--- config.mk ---
export PLATFORM = ihp-sg13g2
export DESIGN_NAME = jaddr_encoder
export DESIGN_NICKNAME = d
export VERILOG_FILES = /design/src/rtl/jaddr_pkg.sv /design/src/rtl/jenc_skid.sv /design/src/rtl/jaddr_encoder.sv
export SDC_FILE = /design/constraint.sdc
export NUM_CORES = 1
export LEC_CHECK = 0
export BUFFER_PORTS_ARGS = -buffer_cell sg13g2_buf_2
export CORE_MARGIN = 20
export CORE_UTILIZATION = 50
export CTS_CLUSTER_SIZE = 8
export DETAILED_ROUTE_END_ITERATION = 16
export GPL_TIMING_DRIVEN = 0
export PLACE_DENSITY = 0.85
export SLEW_MARGIN = 20
export SYNTH_ARGS = -nofsm -noshare
export SYNTH_HDL_FRONTEND = slang
export SYNTH_HIERARCHICAL = 1
export SYNTH_SLANG_ARGS = --single-unit
--- constraint.sdc ---
create_clock -name clk -period 2.01 [get_ports clk]
set_clock_uncertainty 0.15 [all_clocks]
set_input_delay 0.201 -clock clk [delete_from_list [all_inputs] [get_ports clk]]
set_output_delay 0.201 -clock clk [all_outputs]
set_load 0.005 [all_outputs]
--- src/rtl/jaddr_pkg.sv ---
// Shared types and constants for the J-type jump-target encoder and its skid buffer.
package jaddr_pkg;

    localparam logic [5:0] OP_J   = 6'b000010;
    localparam logic [5:0] OP_JAL = 6'b000011;

    localparam int ERR_MISALIGN = 0;
    localparam int ERR_REGION   = 1;
    localparam int ERR_OPCODE   = 2;

    typedef struct packed {
        logic [31:0] instr;
        logic [2:0]  err;
    } jenc_entry_t;

    localparam int ENTRY_W = $bits(jenc_entry_t);

    typedef enum logic [1:0] {
        EMPTY = 2'd0,
        ONE   = 2'd1,
        TWO   = 2'd2
    } skid_state_t;

    // The inverse of the shift-left-2 jump aggregator: drop the region nibble and the byte offset.
    function automatic logic [31:0] jenc_word(input logic [5:0] op, input logic [31:0] target);
        return {op, target[27:2]};
    endfunction

endpackage

--- src/rtl/jenc_skid.sv ---
// Two-entry valid/ready skid buffer of jenc_entry_t; in_ready is a pure function of state.
module jenc_skid
    import jaddr_pkg::*;
(
    input  logic               clk,
    input  logic               rst,
    input  logic               in_valid,
    output logic               in_ready,
    input  logic [ENTRY_W-1:0] in_data,
    output logic               out_valid,
    input  logic               out_ready,
    output logic [ENTRY_W-1:0] out_data
);

    skid_state_t state_q, state_d;
    jenc_entry_t head_p0, tail_p1;
    jenc_entry_t in_entry;
    logic        head_ld, head_from_tail, tail_ld;
    logic        accept, deliver;

    assign in_entry = jenc_entry_t'(in_data);
    assign accept   = in_valid && (state_q != TWO);
    assign deliver  = out_ready && (state_q != EMPTY);

    always_ff @(posedge clk) begin
        if (!rst) state_q <= EMPTY;
        else      state_q <= state_d;
    end

    always_comb begin
        state_d        = state_q;
        in_ready       = 1'b1;
        out_valid      = 1'b0;
        head_ld        = 1'b0;
        head_from_tail = 1'b0;
        tail_ld        = 1'b0;
        case (state_q)
            EMPTY: begin
                if (accept) begin
                    state_d = ONE;
                    head_ld = 1'b1;
                end
            end
            ONE: begin
                out_valid = 1'b1;
                if (accept && !deliver) begin
                    state_d = TWO;
                    tail_ld = 1'b1;
                end else if (deliver && !accept) begin
                    state_d = EMPTY;
                end else if (accept && deliver) begin
                    head_ld = 1'b1;
                end
            end
            TWO: begin
                out_valid = 1'b1;
                in_ready  = 1'b0;
                if (deliver) begin
                    state_d        = ONE;
                    head_from_tail = 1'b1;
                end
            end
            default: state_d = EMPTY;
        endcase
    end

    // Storage stage: head feeds the output, tail holds the skid word while stalled.
    always_ff @(posedge clk) begin
        if (!rst) begin
            head_p0 <= '0;
            tail_p1 <= '0;
        end else begin
            if (head_ld)             head_p0 <= in_entry;
            else if (head_from_tail) head_p0 <= tail_p1;
            if (tail_ld)             tail_p1 <= in_entry;
        end
    end

    assign out_data = head_p0;

endmodule

--- src/rtl/jaddr_encoder.sv ---
// Jump-target encoder: packs {op, target[27:2]}, flags unreconstructable targets, counts errors.
module jaddr_encoder
    import jaddr_pkg::*;
#(
    parameter int ERRW = 8
) (
    input  logic            clk,
    input  logic            rst,
    input  logic            in_valid,
    output logic            in_ready,
    input  logic [31:0]     in_target,
    input  logic [31:0]     in_pc,
    input  logic [5:0]      in_op,
    output logic            out_valid,
    input  logic            out_ready,
    output logic [31:0]     out_instr,
    output logic [2:0]      out_err,
    output logic [ERRW-1:0] err_count
);

    jenc_entry_t enc_entry;
    jenc_entry_t out_entry;
    logic [ENTRY_W-1:0] out_data;
    logic        accept;
    logic        unused_pc_low;

    function automatic logic [ERRW-1:0] sat_inc(input logic [ERRW-1:0] v);
        return (&v) ? v : v + 1'b1;
    endfunction

    assign unused_pc_low = ^in_pc[27:0];

    always_comb begin
        enc_entry                   = '0;
        enc_entry.instr             = jenc_word(in_op, in_target);
        enc_entry.err[ERR_MISALIGN] = |in_target[1:0];
        enc_entry.err[ERR_REGION]   = (in_target[31:28] != in_pc[31:28]);
        enc_entry.err[ERR_OPCODE]   = !((in_op == OP_J) || (in_op == OP_JAL));
    end

    assign accept = in_valid && in_ready;

    always_ff @(posedge clk) begin
        if (!rst)                        err_count <= '0;
        else if (accept && |enc_entry.err) err_count <= sat_inc(err_count);
    end

    jenc_skid u_skid (
        .clk       (clk),
        .rst       (rst),
        .in_valid  (in_valid),
        .in_ready  (in_ready),
        .in_data   (enc_entry),
        .out_valid (out_valid),
        .out_ready (out_ready),
        .out_data  (out_data)
    );

    assign out_entry = jenc_entry_t'(out_data);
    assign out_instr = out_entry.instr;
    assign out_err   = out_entry.err;

endmodule
--- ihp-sg13g2_excerpts/config.mk ---
# Some lines of ihp-sg13g2/config.mk
# The design's config.mk overrides what is set with ?=.
export DONT_USE_CELLS += \
sg13g2_lgcp_1 \
sg13g2_sighold \
sg13g2_slgcp_1 \
sg13g2_dfrbp_2
export MIN_ROUTING_LAYER    ?= Metal2
export MAX_ROUTING_LAYER    ?= Metal5
--- ihp-sg13g2_excerpts/tech.lef ---
# Some lines of ihp-sg13g2/lef/sg13g2_tech.lef
LAYER Metal2
  TYPE ROUTING ;
  DIRECTION VERTICAL ;
  PITCH 0.48 ;
  WIDTH 0.20 ;
END Metal2
LAYER Metal3
  TYPE ROUTING ;
  DIRECTION HORIZONTAL ;
  PITCH 0.42 ;
  WIDTH 0.20 ;
END Metal3
LAYER Metal4
  TYPE ROUTING ;
  DIRECTION VERTICAL ;
  PITCH 0.48 ;
  WIDTH 0.20 ;
END Metal4
LAYER Metal5
  TYPE ROUTING ;
  DIRECTION HORIZONTAL ;
  PITCH 0.42 ;
  WIDTH 0.20 ;
END Metal5
# Some lines of ihp-sg13g2/lef/sg13g2_stdcell.lef
SITE CoreSite
  CLASS CORE ;
  SIZE 0.48 BY 3.78 ;
END CoreSite
--- ihp-sg13g2_excerpts/setRC.tcl ---
# Some lines of ihp-sg13g2/setRC.tcl
# kohm/um and pF/um, for estimates until the routed wires are extracted.
set_layer_rc -layer Metal2 -resistance 2.53519E-03 -capacitance 1.69121E-04
set_layer_rc -layer Metal3 -resistance 1.54329E-03 -capacitance 1.82832E-04
set_layer_rc -layer Metal4 -resistance 6.31424E-04 -capacitance 1.66454E-04
set_layer_rc -layer Metal5 -resistance 6.84051E-04 -capacitance 8.57431E-05
set_wire_rc -signal -resistance 2.07259E-03 -capacitance 1.73072E-04
set_wire_rc -clock -resistance 2.48603E-03 -capacitance 1.44812E-04
--- ihp-sg13g2_excerpts/cells.lib ---
/* Parts of the Liberty data used for synthesis and timing (excerpt, values as in the source).
   Cells: for some kinds of gate, the type with the most total area after synthesis (run 1). It also
   covers part of the worst setup path after synthesis (run 1). Some of that path's arcs have their
   delay table, with only the index points near the path's slews and loads. Of an arc's conditions,
   only those that set its delay on the path are kept. Other cells, attributes and tables are
   omitted. */
/* ihp-sg13g2/lib/sg13g2_stdcell_typ_1p20V_25C.lib */
library (sg13g2_stdcell_typ_1p20V_25C) {
  delay_model : table_lookup;
  capacitive_load_unit (1,pf);
  leakage_power_unit : "1pW";
  time_unit : "1ns";
  voltage_unit : "1V";
  nom_temperature : 25;
  nom_voltage : 1.2;
  operating_conditions (sg13g2_stdcell_typ_1p20V_25C) {
    process : 1;
    temperature : 25;
    voltage : 1.2;
  }
  lu_table_template (TIMING_DELAY_7x7ds1) {
    variable_1 : input_net_transition;
    variable_2 : total_output_net_capacitance;
  }
  cell (sg13g2_a21oi_2) {
    area : 14.5152;
    pin (Y) {
      direction : "output";
      function : "!((A1*A2)+B1)";
      timing () {
        related_pin : "B1";
        timing_sense : negative_unate;
        timing_type : combinational;
        when : "(A1 * !A2)";
        cell_rise (TIMING_DELAY_7x7ds1) {
          index_1 ("0.0186, 0.0966, 0.174");
          index_2 ("0.001, 0.0468, 0.078");
          values ( \
            "0.0401992, 0.177198, 0.267732", \
            "0.0660543, 0.212434, 0.303201", \
            "0.0811689, 0.246335, 0.338157" \
          );
        }
      }
    }
    pin (A1) {
      direction : "input";
      capacitance : 0.00581304;
      rise_capacitance : 0.00575811;
      fall_capacitance : 0.00586796;
    }
    pin (A2) {
      direction : "input";
      capacitance : 0.00608028;
      rise_capacitance : 0.00617136;
      fall_capacitance : 0.0059892;
    }
    pin (B1) {
      direction : "input";
      capacitance : 0.00564011;
      rise_capacitance : 0.00578165;
      fall_capacitance : 0.00549856;
    }
  }
  cell (sg13g2_a221oi_1) {
    area : 14.5152;
    cell_leakage_power : 157.856;
    pin (Y) {
      direction : "output";
      function : "!((A1*A2)+(B1*B2)+C1)";
    }
    pin (A1) {
      direction : "input";
      capacitance : 0.00296655;
      rise_capacitance : 0.00294125;
      fall_capacitance : 0.00299185;
    }
    pin (A2) {
      direction : "input";
      capacitance : 0.00300247;
      rise_capacitance : 0.00305076;
      fall_capacitance : 0.00295419;
    }
    pin (B1) {
      direction : "input";
      capacitance : 0.00292453;
      rise_capacitance : 0.00291621;
      fall_capacitance : 0.00293285;
    }
    pin (B2) {
      direction : "input";
      capacitance : 0.00302059;
      rise_capacitance : 0.00308525;
      fall_capacitance : 0.00295594;
    }
    pin (C1) {
      direction : "input";
      capacitance : 0.0028559;
      rise_capacitance : 0.00293337;
      fall_capacitance : 0.00277843;
    }
  }
  cell (sg13g2_and4_2) {
    area : 16.3296;
    pin (X) {
      direction : "output";
      function : "(A*B*C*D)";
      timing () {
        related_pin : "D";
        timing_sense : positive_unate;
        timing_type : combinational;
        cell_rise (TIMING_DELAY_7x7ds1) {
          index_1 ("0.0966, 0.174");
          index_2 ("0.001, 0.0468, 0.078");
          values ( \
            "0.1966, 0.295924, 0.343739", \
            "0.218312, 0.318436, 0.366087" \
          );
        }
      }
    }
    pin (A) {
      direction : "input";
      capacitance : 0.00237367;
      rise_capacitance : 0.00236495;
      fall_capacitance : 0.0023824;
    }
    pin (B) {
      direction : "input";
      capacitance : 0.00249258;
      rise_capacitance : 0.00253172;
      fall_capacitance : 0.00245345;
    }
    pin (C) {
      direction : "input";
      capacitance : 0.00249039;
      rise_capacitance : 0.00253879;
      fall_capacitance : 0.00244199;
    }
    pin (D) {
      direction : "input";
      capacitance : 0.0024971;
      rise_capacitance : 0.00255491;
      fall_capacitance : 0.00243929;
    }
  }
  cell (sg13g2_dfrbpq_1) {
    area : 48.9888;
    cell_leakage_power : 510.516;
    pin (Q) {
      direction : "output";
      function : "IQ";
      timing () {
        related_pin : "CLK";
        timing_sense : non_unate;
        timing_type : rising_edge;
        cell_fall (TIMING_DELAY_7x7ds1) {
          index_1 ("0.0186, 0.0966, 0.174");
          index_2 ("0.001, 0.0234, 0.039");
          values ( \
            "0.154285, 0.209118, 0.243731", \
            "0.191894, 0.246853, 0.281603", \
            "0.217177, 0.272107, 0.306819" \
          );
        }
      }
    }
    pin (CLK) {
      direction : "input";
      capacitance : 0.00276968;
      rise_capacitance : 0.00296935;
      fall_capacitance : 0.00253673;
    }
    pin (D) {
      direction : "input";
      capacitance : 0.00141962;
      rise_capacitance : 0.00140953;
      fall_capacitance : 0.00142972;
    }
    pin (RESET_B) {
      direction : "input";
      capacitance : 0.00508666;
      rise_capacitance : 0.00509659;
      fall_capacitance : 0.00507838;
    }
    ff (IQ,IQN) {
      clear : "RESET_B'";
      clocked_on : "CLK";
      next_state : "D";
    }
  }
  cell (sg13g2_inv_1) {
    area : 5.4432;
    cell_leakage_power : 63.0032;
    pin (Y) {
      direction : "output";
      function : "!(A)";
      timing () {
        related_pin : "A";
        timing_sense : negative_unate;
        timing_type : combinational;
        cell_rise (TIMING_DELAY_7x7ds1) {
          index_1 ("0.0186, 0.0966, 0.174");
          index_2 ("0.001, 0.0234, 0.039");
          values ( \
            "0.0205647, 0.0848969, 0.128137", \
            "0.0398334, 0.127379, 0.172342", \
            "0.0494593, 0.16103, 0.211237" \
          );
        }
      }
    }
    pin (A) {
      direction : "input";
      capacitance : 0.00286745;
      rise_capacitance : 0.0029192;
      fall_capacitance : 0.00281571;
    }
  }
  cell (sg13g2_mux2_1) {
    area : 18.144;
    pin (X) {
      direction : "output";
      function : "(!S*A0)+(S*A1)";
      timing () {
        related_pin : "S";
        timing_sense : negative_unate;
        timing_type : combinational;
        when : "(A0 * !A1)";
        cell_fall (TIMING_DELAY_7x7ds1) {
          index_1 ("0.0186, 0.0966");
          index_2 ("0.001, 0.0234");
          values ( \
            "0.138607, 0.204684", \
            "0.171992, 0.237997" \
          );
        }
      }
    }
    pin (A0) {
      direction : "input";
      capacitance : 0.00278055;
      rise_capacitance : 0.00282301;
      fall_capacitance : 0.00273808;
    }
    pin (A1) {
      direction : "input";
      capacitance : 0.00288461;
      rise_capacitance : 0.0029269;
      fall_capacitance : 0.00284232;
    }
    pin (S) {
      direction : "input";
      capacitance : 0.00505031;
      rise_capacitance : 0.00509659;
      fall_capacitance : 0.00500403;
    }
  }
  cell (sg13g2_nor2b_1) {
    area : 9.072;
    pin (Y) {
      direction : "output";
      function : "!(A+!B_N)";
      timing () {
        related_pin : "B_N";
        timing_sense : positive_unate;
        timing_type : combinational;
        cell_fall (TIMING_DELAY_7x7ds1) {
          index_1 ("0.0186, 0.0966, 0.174");
          index_2 ("0.001, 0.0234, 0.039");
          values ( \
            "0.0589287, 0.112919, 0.147915", \
            "0.0923238, 0.147495, 0.182569", \
            "0.113054, 0.169206, 0.204346" \
          );
        }
      }
    }
    pin (A) {
      direction : "input";
      capacitance : 0.00292348;
      rise_capacitance : 0.00299738;
      fall_capacitance : 0.00284958;
    }
    pin (B_N) {
      direction : "input";
      capacitance : 0.00226593;
      rise_capacitance : 0.00229613;
      fall_capacitance : 0.00223574;
    }
  }
  cell (sg13g2_o21ai_1) {
    area : 9.072;
    cell_leakage_power : 126.64;
    pin (Y) {
      direction : "output";
      function : "!((A1+A2)*B1)";
    }
    pin (A1) {
      direction : "input";
      capacitance : 0.00337155;
      rise_capacitance : 0.00346418;
      fall_capacitance : 0.00327892;
    }
    pin (A2) {
      direction : "input";
      capacitance : 0.0033406;
      rise_capacitance : 0.00352754;
      fall_capacitance : 0.00315366;
    }
    pin (B1) {
      direction : "input";
      capacitance : 0.00320963;
      rise_capacitance : 0.00329962;
      fall_capacitance : 0.00311964;
    }
  }
}
* Word level (Yosys, flattened, before mapping) *
Index checks and enable logic that the tools add are counted.

cells by class
  add/sub/neg operators = 1
  equal/unequal tests = 9
  multiplexer cells = 18
  bitwise logic cells = 1
  reductions and logical operators = 20

operator list
  cell                   count
  $mux W35               2
  $eq A6 B2 Y1 const B   2
  $mux W1                10
  $add A8 B1 Y8 const B  1
  $mux W2                4
  $reduce_and A8 Y1      1
  $logic_and A1 B1 Y1    7
  $pmux W2 S3            1
  $ne A2 B1 Y1 const B   2
  $ne A4 B4 Y1           1
  $reduce_bool A2 Y1     2
  $reduce_or A2 Y1       2
  $reduce_or A4 Y1       1
  $logic_not A1 Y1       3
  $ne A3 B1 Y1 const B   1
  $reduce_and A3 Y1      1
  $eq A2 B1 Y1 const B   1
  $eq A2 B2 Y1 const B   1
  $logic_not A2 Y1       1
  $ne A2 B2 Y1 const B   1
  $pmux W1 S2            1
  $reduce_and A2 Y1      1
  $logic_or A1 B1 Y1     1
  $not A1 Y1             1

word-level totals
  flip-flop bits (word level) = 80
  input bits = 74
  output and inout port bits = 45

* Logic depth before layout (Yosys ltp) *
Gate-level depths: netlist (run 1).

  word-level depth = 8
  mapped depth = 6
  depth with buffers taken out = 6

* Cells and area by module *
Netlist (run 1), hierarchy kept.

by module, submodules not included
  module         times used  cells an instance  area each (sq um)  seq. area each (sq um)
  jenc_skid      1           378                6337.5             3527.2
  jaddr_encoder  1           59                 939.9              391.9

* Worst setup path before layout (run 1) *
OpenSTA, ideal clock, no wires.

  path type = reg2reg
  start point = reg u_skid.state_q[1]
  end point = reg err_count[2]
  setup time = 122 ps
  data arrival time = 957 ps
  data required time = 1738 ps
  path slack = 781 ps
  stages on the path, launching flop included = 7
  period minus slack after synthesis = 1229 ps
  path through = dfrbpq_1 > nor2b_1 > inv_1 > nand2_1 > a21oi_2 > and4_2 > mux2_1

on the way
  longest elaborated chain between the ends = 5

ends and longest elaborated chain
  what                         RTL line             source
  from (decl)                  jenc_skid.sv:15      skid_state_t state_q, state_d;
  from (signal assigned)       jenc_skid.sv:27      else state_q <= state_d;
  $eq A2 B2 Y1                 jenc_skid.sv:37      case (state_q)
  $mux W1                      jenc_skid.sv:37
  net in_ready                 jaddr_encoder.sv:10  output logic in_ready,
  $logic_and A1 B1 Y1          jaddr_encoder.sv:41  assign accept = in_valid && in_ready;
  $logic_and A1 B1 Y1          jaddr_encoder.sv:45  else if (accept && |enc_entry.err) err_count <= sat_inc(err_count);
  $reduce_and A2 Y1 (no line)  n/a
  to (signal assigned)         jaddr_encoder.sv:45
  to (decl)                    jaddr_encoder.sv:18  output logic [ERRW-1:0] err_count

The timed path passes the listed nets, and every way through them passes these cells.
A chain may end at the register's enable or synchronous reset.

* Final worst setup path (run 1) *
  start point = reg u_skid.state_q[1]
  end point = reg u_skid.head_p0, in the netlist u_skid/out_data[6]

on the way
  longest elaborated chain between the ends = 8
  elaborated cells on any way between the ends = 21
  those cells by class = eq/ne (3); mux (8); reduce/logical (10)

ends and longest elaborated chain
  what                                                            RTL line                          source
  $ne A2 B2 Y1 / $reduce_bool A2 Y1 (equally long branches)       jenc_skid.sv:22, jenc_skid.sv:23
  $logic_and A1 B1 Y1 (on tied branches)                          jenc_skid.sv:22, jenc_skid.sv:23
  $logic_and A1 B1 Y1 / $logic_not A1 Y1 (equally long branches)  jenc_skid.sv:51, jenc_skid.sv:49
  $mux W1 / $logic_and A1 B1 Y1 (equally long branches)           jenc_skid.sv:51, jenc_skid.sv:49
  $mux W1                                                         jenc_skid.sv:49                   end else if (deliver && !accept) begin
  $mux W1                                                         jenc_skid.sv:46                   if (accept && !deliver) begin
  $pmux W1 S2                                                     jenc_skid.sv:37
  $mux W35 / $reduce_bool A2 Y1 (equally long branches)           n/a
  to (signal assigned)                                            jenc_skid.sv:73                   if (head_ld) head_p0 <= in_entry;
  to (signal assigned)                                            jenc_skid.sv:74                   else if (head_from_tail) head_p0 <= tail_p1;
  to (decl)                                                       jenc_skid.sv:16                   jenc_entry_t head_p0, tail_p1;

Parallel ways exist; a longest one is shown, timed or not.

* Cells and area after synthesis (run 1), for the excerpt's cell types *
cells by type
  cell                           count  area of all instances (sq um)
  dfrbpq_1                       80     3919.1
  o21ai_1                        67     607.8
  a221oi_1                       37     537.1
  inv_1                          76     413.7
  mux2_1                         5      90.7
  nor2b_1                        2      18.1
  and4_2                         1      16.3
  a21oi_2                        1      14.5
  types not in the excerpt (25)  168    1659.9
  total                          437    7277.3

* Cell delays on the worst setup path before layout (run 1) *
OpenSTA, ideal clock, no wires.

launch
  path type = reg2reg
  launch clock arrival = 0.0000 ns

arc by arc
  cell      arc       edge in and out  input transition (ns)  fanout  output load (pF)  cell delay (ns)
  dfrbpq_1  CLK to Q  rise to fall     0.0000                 7       0.0233            0.1999
  nor2b_1   B_N to Y  fall to fall     0.0784                 6       0.0178            0.1256
  inv_1     A to Y    fall to rise     0.0726                 3       0.0107            0.0687
  nand2_1   B to Y    rise to fall     0.0602                 3       0.0111            0.0929
  a21oi_2   B1 to Y   fall to rise     0.0767                 6       0.0173            0.1107
  and4_2    D to X    rise to rise     0.1038                 1       0.0051            0.2075
  mux2_1    S to X    rise to fall     0.0463                 1       0.0014            0.1517

end of the path
  data arrival time = 0.9570 ns
  data required time = 1.7383 ns
  path slack = 0.7812 ns

==> results of run 1 <==
==> critical path: cells and delay by family (launching register included) <==
kind	cells	cell delay (ns)
and+or+nand+nor	2	0.42
AOI/OAI and AO/OA	1	0.14
buffers and inverters	4	0.61
DFF	1	0.24
==> state kept, by name, summed over array words and instances, names as in the netlist <==
signal / cells
err_count: 8
u_skid/out_data: 35
u_skid/tail_p1: 35
u_skid/state_q: 2
==> through the flow <==
stage / std cells / area, sq um / power, mW
6_report: 687 / 9810 / 3.65
3_3_place_gp: 604 / 8650 / 2.60
5_1_grt: 687 / 9810 / 3.78
4_1_cts: 687 / 9810 / 3.67
2_1_floorplan: 515 / 7840 / 2.46
3_5_place_dp: 638 / 8900 / 2.63
==> where the power goes <==
part / internal (mW) / switching [mW]
Sequential: 2.25 / 0.0288
Combinational: 0.174 / 0.196
Clock: 0.599 / 0.404
Total: 3.02 / 0.629
==> per-layer routing <==
| layer | GRT usage, % | wire (um) | up-vias |
|---|---|---|---|
| Metal5 | 0 | 20 | - |
| Metal4 | 0.299 | 943 | 2 |
| Metal3 | 12.7 | 6790 | 161 |
| Metal2 | 24.2 | 9110 | 1760 |
| Metal1 | - | - | 2001 |
==> placed cells by master, fill, tap and decap left out, types with 12 or more instances in the layout <==
master	n
o21ai_1	67
buf_1	52
tiehi	80
buf_4	12
dfrbpq_1	80
buf_8	20
nand3_1	39
a21oi_1	38
inv_1	76
a221oi_1	37
buf_2	94
dlygate4sd3_1	32
==> path summary, 6_finish.rpt <==
path	slack (ns)	startpoint	endpoint	cells after the start
setup reg to reg	0.30	u_skid/state_q[1]	u_skid/out_data[6]	7
hold / removal	0.02	rst	err_count[2]	3
hold reg to reg	0.15	u_skid/out_data[21]	u_skid/out_data[21]	2
setup / recovery	0.30	u_skid/state_q[1]	u_skid/out_data[6]	7
==> final cells by class <==
cell class	instances	area (sq um)
timing repair buffer	155	1580
multi-input combinational	241	2500
inverter	76	414
sequential	80	3920
clock buffer	17	392
buffer	38	430
tie	80	581
fill	685	4310
==> what timing repair did <==
item,in CTS,in global routing
hold buffers,32,0
hold endpoints to repair,64,0
resized for setup,0,0
setup endpoints to repair,0,0
==> kinds of logic after synthesis <==
group | count (synthesis)
compound gates | 150
xor+xnor | 5
buf+inv | 114
flops | 80
mux | 5
other cells | 2
simple gates | 81
==> flow_metrics.tcl, run 1 <==
set metrics [dict create \
    ys_seq_area_share_pct 53.9 \
    cts_sinks 80 \
    cp-start-kind "register" \
    fin_nets 763 \
    muxShareOfSynthArea_pct 1.25 \
    worst_pin_slew_ns 0.289 \
    via_per_inst 5.71 \
    cts_setup_buffers 0 \
    grt_pass1_wl_um 26600 \
    die_area_sq_mm 0.0258 \
    yosys-top-cells-count "80 x dfrbpq_1, 76 x inv_1, 67 x o21ai_1, 39 x nand3_1, 38 x a21oi_1" \
    cts_root_buffer "buf_4" \
    path_clk_slew_ns 0.03 \
    p_leak_nw 331 \
    htree_levels 4 \
    end_kind "register" \
    synth.ff_latch_count 80 \
    ant_nets 0 \
    hold_class "input port to register" \
    yosys_warnings 4 \
    synthFlopType "dfrbpq_1" \
    synth_area_leaders "dfrbpq_1 54%, o21ai_1 8.4%, a221oi_1 7.4%, inv_1 5.7%, nand3_1 4.9%" \
    yosys.area_share.simple_pct 10.4 \
    coreArea_sq_mm 0.0141 \
    max_freq_ghz 0.586 \
    holdWs_ns 0.0188 \
    hold_viol 0 \
    cp_common_cell "buf_1" \
    min_period_over_period_pct 84.9 \
    rows 31 \
    slowest_delay_ns 0.28 \
    synth_xor_area_share_pct 0.997 \
    drv_slew 0 \
    wl_um 16900 \
    synth-compound-area-share_pct 21.7 \
    diodes 0 \
    drv_fanout 1 \
    crit_arrival_ns 1.74 \
    num_vias 3924 \
    setup_viol 0 \
    synth_top_area_share_pct 53.9 \
    setup_slack_ns 0.304 \
    drive_gt1_share_pct 18.9 \
    dr.first_iter.drc_count 291 \
    place_hpwl_um 13000 \
    tap_cells 0 \
    cp.required_ns 2.05 \
    cts_made_buffers 17 \
    initial_core_util_pct 51.5 \
    overflow 0 \
    yosys.area.top_type "dfrbpq_1" \
    track_usage_pct 8.94 \
    utilization_pct 69.5 \
    avgSynthCellArea_sq_um 16.7 \
    gp_congestion 0.518 \
    yosysMostFrequentCell "dfrbpq_1" \
    num_io_pins 119 \
    max-vdd-ir-drop_mv 6.36 \
    antenna_found_initial 0 \
    setup_tns_ns 0 \
    grt_max_degree 17 \
    grt_setup_unrepaired "no" \
    grt_pass1_vias 3938 \
    max-slew-margin-rel_pct 88.5 \
    syn_inst 437 \
    syn_area_sq_mm 0.00728 \
    io_buffers 89 \
    die_h_um 161 \
    fin_crit_ns 1.71 \
    clock_path_buffers 2 \
    clk_latency_ns 0.33 \
    route.detailed.drc 0 \
    outcome "finished with violations" \
    dp_worst_setup_slack_ns 0.331 \
    wl_per_cell_um 24.5 \
    yosysUniqueCellTypes 33 \
    path_class "register to register" \
    path_max_fanout 8 \
    cts_tree "built" \
    syn2layout_area_growth_pct 34.8 \
    synth_comb_area_leader "compound AO/OA/AOI/OAI gates" \
    violations "fanout limit" \
    critical_path.slowest_cell "nor2_2" \
    power_per_cell_area_mw_per_mm2 372 \
    max_cap_violations 0 \
    cp_cell_sequence "nand2b_1 > buf_4 > buf_1 > nor2_2 > buf_8 > buf_1 > a221oi_1" \
    firstDrtPassIters 5 \
    fp.dieW_um 161 \
]
Note: power is estimated with default switching activity, not from simulation.
==> inputs of run 2 (changes only) <==
- clock period: 2.01 -> 1.58 ns (I/O delays scaled with it)
==> run 2 against run 1 <==
Compared with the run above:
- the run still ends with fanout limit unresolved
- die area did not move
- clock power is 28% higher
- count of clock-buffer cells in the layout unchanged
- flip-flop and latch count is the same
- register-to-register slack got worse by 0.20 ns
- critical path type is now input port to register
- largest cell class unchanged
==> flow_metrics.tcl, run 2 (synthesized netlist as in run 1, its figures left out) <==
set metrics [dict create \
    outcome "finished with violations" \
    violations "fanout limit" \
    syn2layout_area_growth_pct 36.5 \
    drv_fanout 1 \
    max_cap_violations 0 \
    cts_made_buffers 17 \
    dp_worst_setup_slack_ns -0.0688 \
    htree_levels 4 \
    hold-path-endpoint "u_skid/tail_p1[1]" \
    clk_latency_ns 0.34 \
    hold_depth 5 \
    dpl-instance-area_sq_mm 0.00890 \
    cts_root_buffer "buf_4" \
    fp.dieW_um 161 \
    register_area_sq_mm 0.00392 \
    diodes 0 \
    r2r_end "u_skid/tail_p1[20]" \
    fin_area_sq_mm 0.00993 \
    cts_tree "built" \
    max-vdd-ir-drop_mv 8.00 \
    slowest_delay_ns 0.36 \
    grt_setup_unrepaired "no" \
    gp_congestion 0.518 \
    end_kind "register" \
    crit_buf_inv 4 \
    setup_slack_ns 0.0734 \
    num_io_pins 119 \
    r2r_slack_ns 0.10 \
    path_clk_slew_ns 0.03 \
    die_area_sq_mm 0.0258 \
    hp-start "in_pc[31]" \
    firstDrtPassIters 4 \
    cp.required_ns 1.65 \
    num_vias 3947 \
    max_freq_ghz 0.664 \
    dr.first_iter.drc_count 264 \
    grt_pass1_vias 3952 \
    track_usage_pct 9.00 \
    power_per_cell_area_mw_per_mm2 470 \
    r2r-start "u_skid/state_q[0]" \
    wl_per_cell_um 24.4 \
    wl_um 17000 \
    initial_core_util_pct 51.5 \
    path_max_fanout 8 \
    fin_nets 771 \
    multiInputGateArea_sq_mm 0.00250 \
    tap_cells 0 \
    cts_sinks 80 \
    hold_viol 0 \
    layout_common_cells "97 x buf_2, 80 x tiehi, 79 x dfrbpq_1, 76 x inv_1, 67 x o21ai_1" \
    hold_class "input port to register" \
    crit_arrival_ns 1.57 \
    finalPower_mw 4.67 \
    clock_path_buffers 2 \
    fill_cells 677 \
    cp_top_family "buffers and inverters" \
    io_buffers 89 \
    die_h_um 161 \
    coreArea_sq_mm 0.0141 \
    via_per_inst 5.68 \
    place_hpwl_um 13000 \
    grt_max_degree 17 \
    worst_pin_slew_ns 0.294 \
    ant_nets 0 \
    final_common_cell "buf_2" \
    setup_viol 0 \
    fin_crit_ns 1.51 \
    drive_gt1_share_pct 19.3 \
    cp-start-kind "input port" \
    path_class "input port to register" \
    overflow 0 \
    cp_cell_sequence "dlygate4sd3_1 > buf_2 > nor4_1 > nand2_1 > or3_1 > buf_4 > buf_1 > and3_1 > mux2_1" \
    reg2reg_depth 7 \
    grt_pass1_wl_um 26800 \
    route.detailed.drc 0 \
    antenna_found_initial 0 \
    max-slew-margin-rel_pct 88.3 \
    min_period_over_period_pct 95.4 \
    rows 31 \
    critical_path.slowest_cell "dlygate4sd3_1" \
    drv_slew 0 \
    p_leak_nw 327 \
]
[run 2: cell types whose count changed in the layout (fill, tap and decap cells not counted), sizes merged]
| cell | delta |
|---|---|
| dlygate4sd3 | +6 |
| buf | +2 |
[run 2: where the power goes]
group | switching [mW] | internal (mW)
Sequential | 0.0367 | 2.86
Combinational | 0.253 | 0.230
Clock | 0.521 | 0.763
[run 2: final cells by class]
type | count | area share, %
multi-input combinational | 241 | 25.2
tie | 80 | 5.85
buffer | 38 | 4.33
clock buffer | 17 | 3.95
sequential | 80 | 39.5
timing repair buffer | 163 | 17.1
inverter | 76 | 4.17
[run 2: how the worst max path moves through the flow]
| stage | start | endpoint | slack [ns] | depth (start not counted) |
|---|---|---|---|---|
| 2_1_floorplan | u_skid/state_q[1] | err_count[2] | 0.35 | 6 |
| 3_3_place_gp | u_skid/state_q[1] | err_count[2] | 0.21 | 6 |
| 3_5_place_dp | u_skid/state_q[1] | u_skid/out_data[28] | -0.07 | 7 |
| 4_1_cts | u_skid/state_q[0] | u_skid/tail_p1[33] | 0.05 | 7 |
| 5_1_grt | in_op[4] | err_count[1] | 0.01 | 9 |
| 6_report | in_op[4] | err_count[1] | 0.07 | 9 |
[run 2: per-stage QoR]
| step | hold slack [ns] | TNS [ns] | util, % | cells |
|---|---|---|---|---|
| floorplan | 0.117 | 0 | - | 515 |
| CTS | 0.00698 | 0 | 70.1 | 693 |
| global placement | 0.140 | 0 | 61.3 | 604 |
| global route | 0.0531 | 0 | 70.4 | 695 |
| detailed placement | 0.142 | -1.10 | 63.0 | 638 |
| finish | 0.0629 | 0 | 70.4 | 695 |
[run 2: what timing repair did]
action / in CTS / in global routing
pin swaps: 1 / 1
hold endpoints to repair: 75 / 1
resized for setup: 1 / 3
endpoints found under the setup margin: 24 / 37
hold buffers: 37 / 1
setup buffers: 1 / 1
[run 2: worst min-delay path: stages]
cell and delay (ns):
buf_2 0.05, xnor2_1 0.05, nand4_1 0.07, nand3_1 0.08, a21oi_1 0.07
[run 2: routing by layer]
metal | GRT usage [%] | up-vias | wire (um)
Metal1 | - | 2021 | -
Metal2 | 24.5 | 1762 | 9260
Metal3 | 12.7 | 160 | 6850
Metal4 | 0.246 | 4 | 855
Metal5 | 0 | - | 12
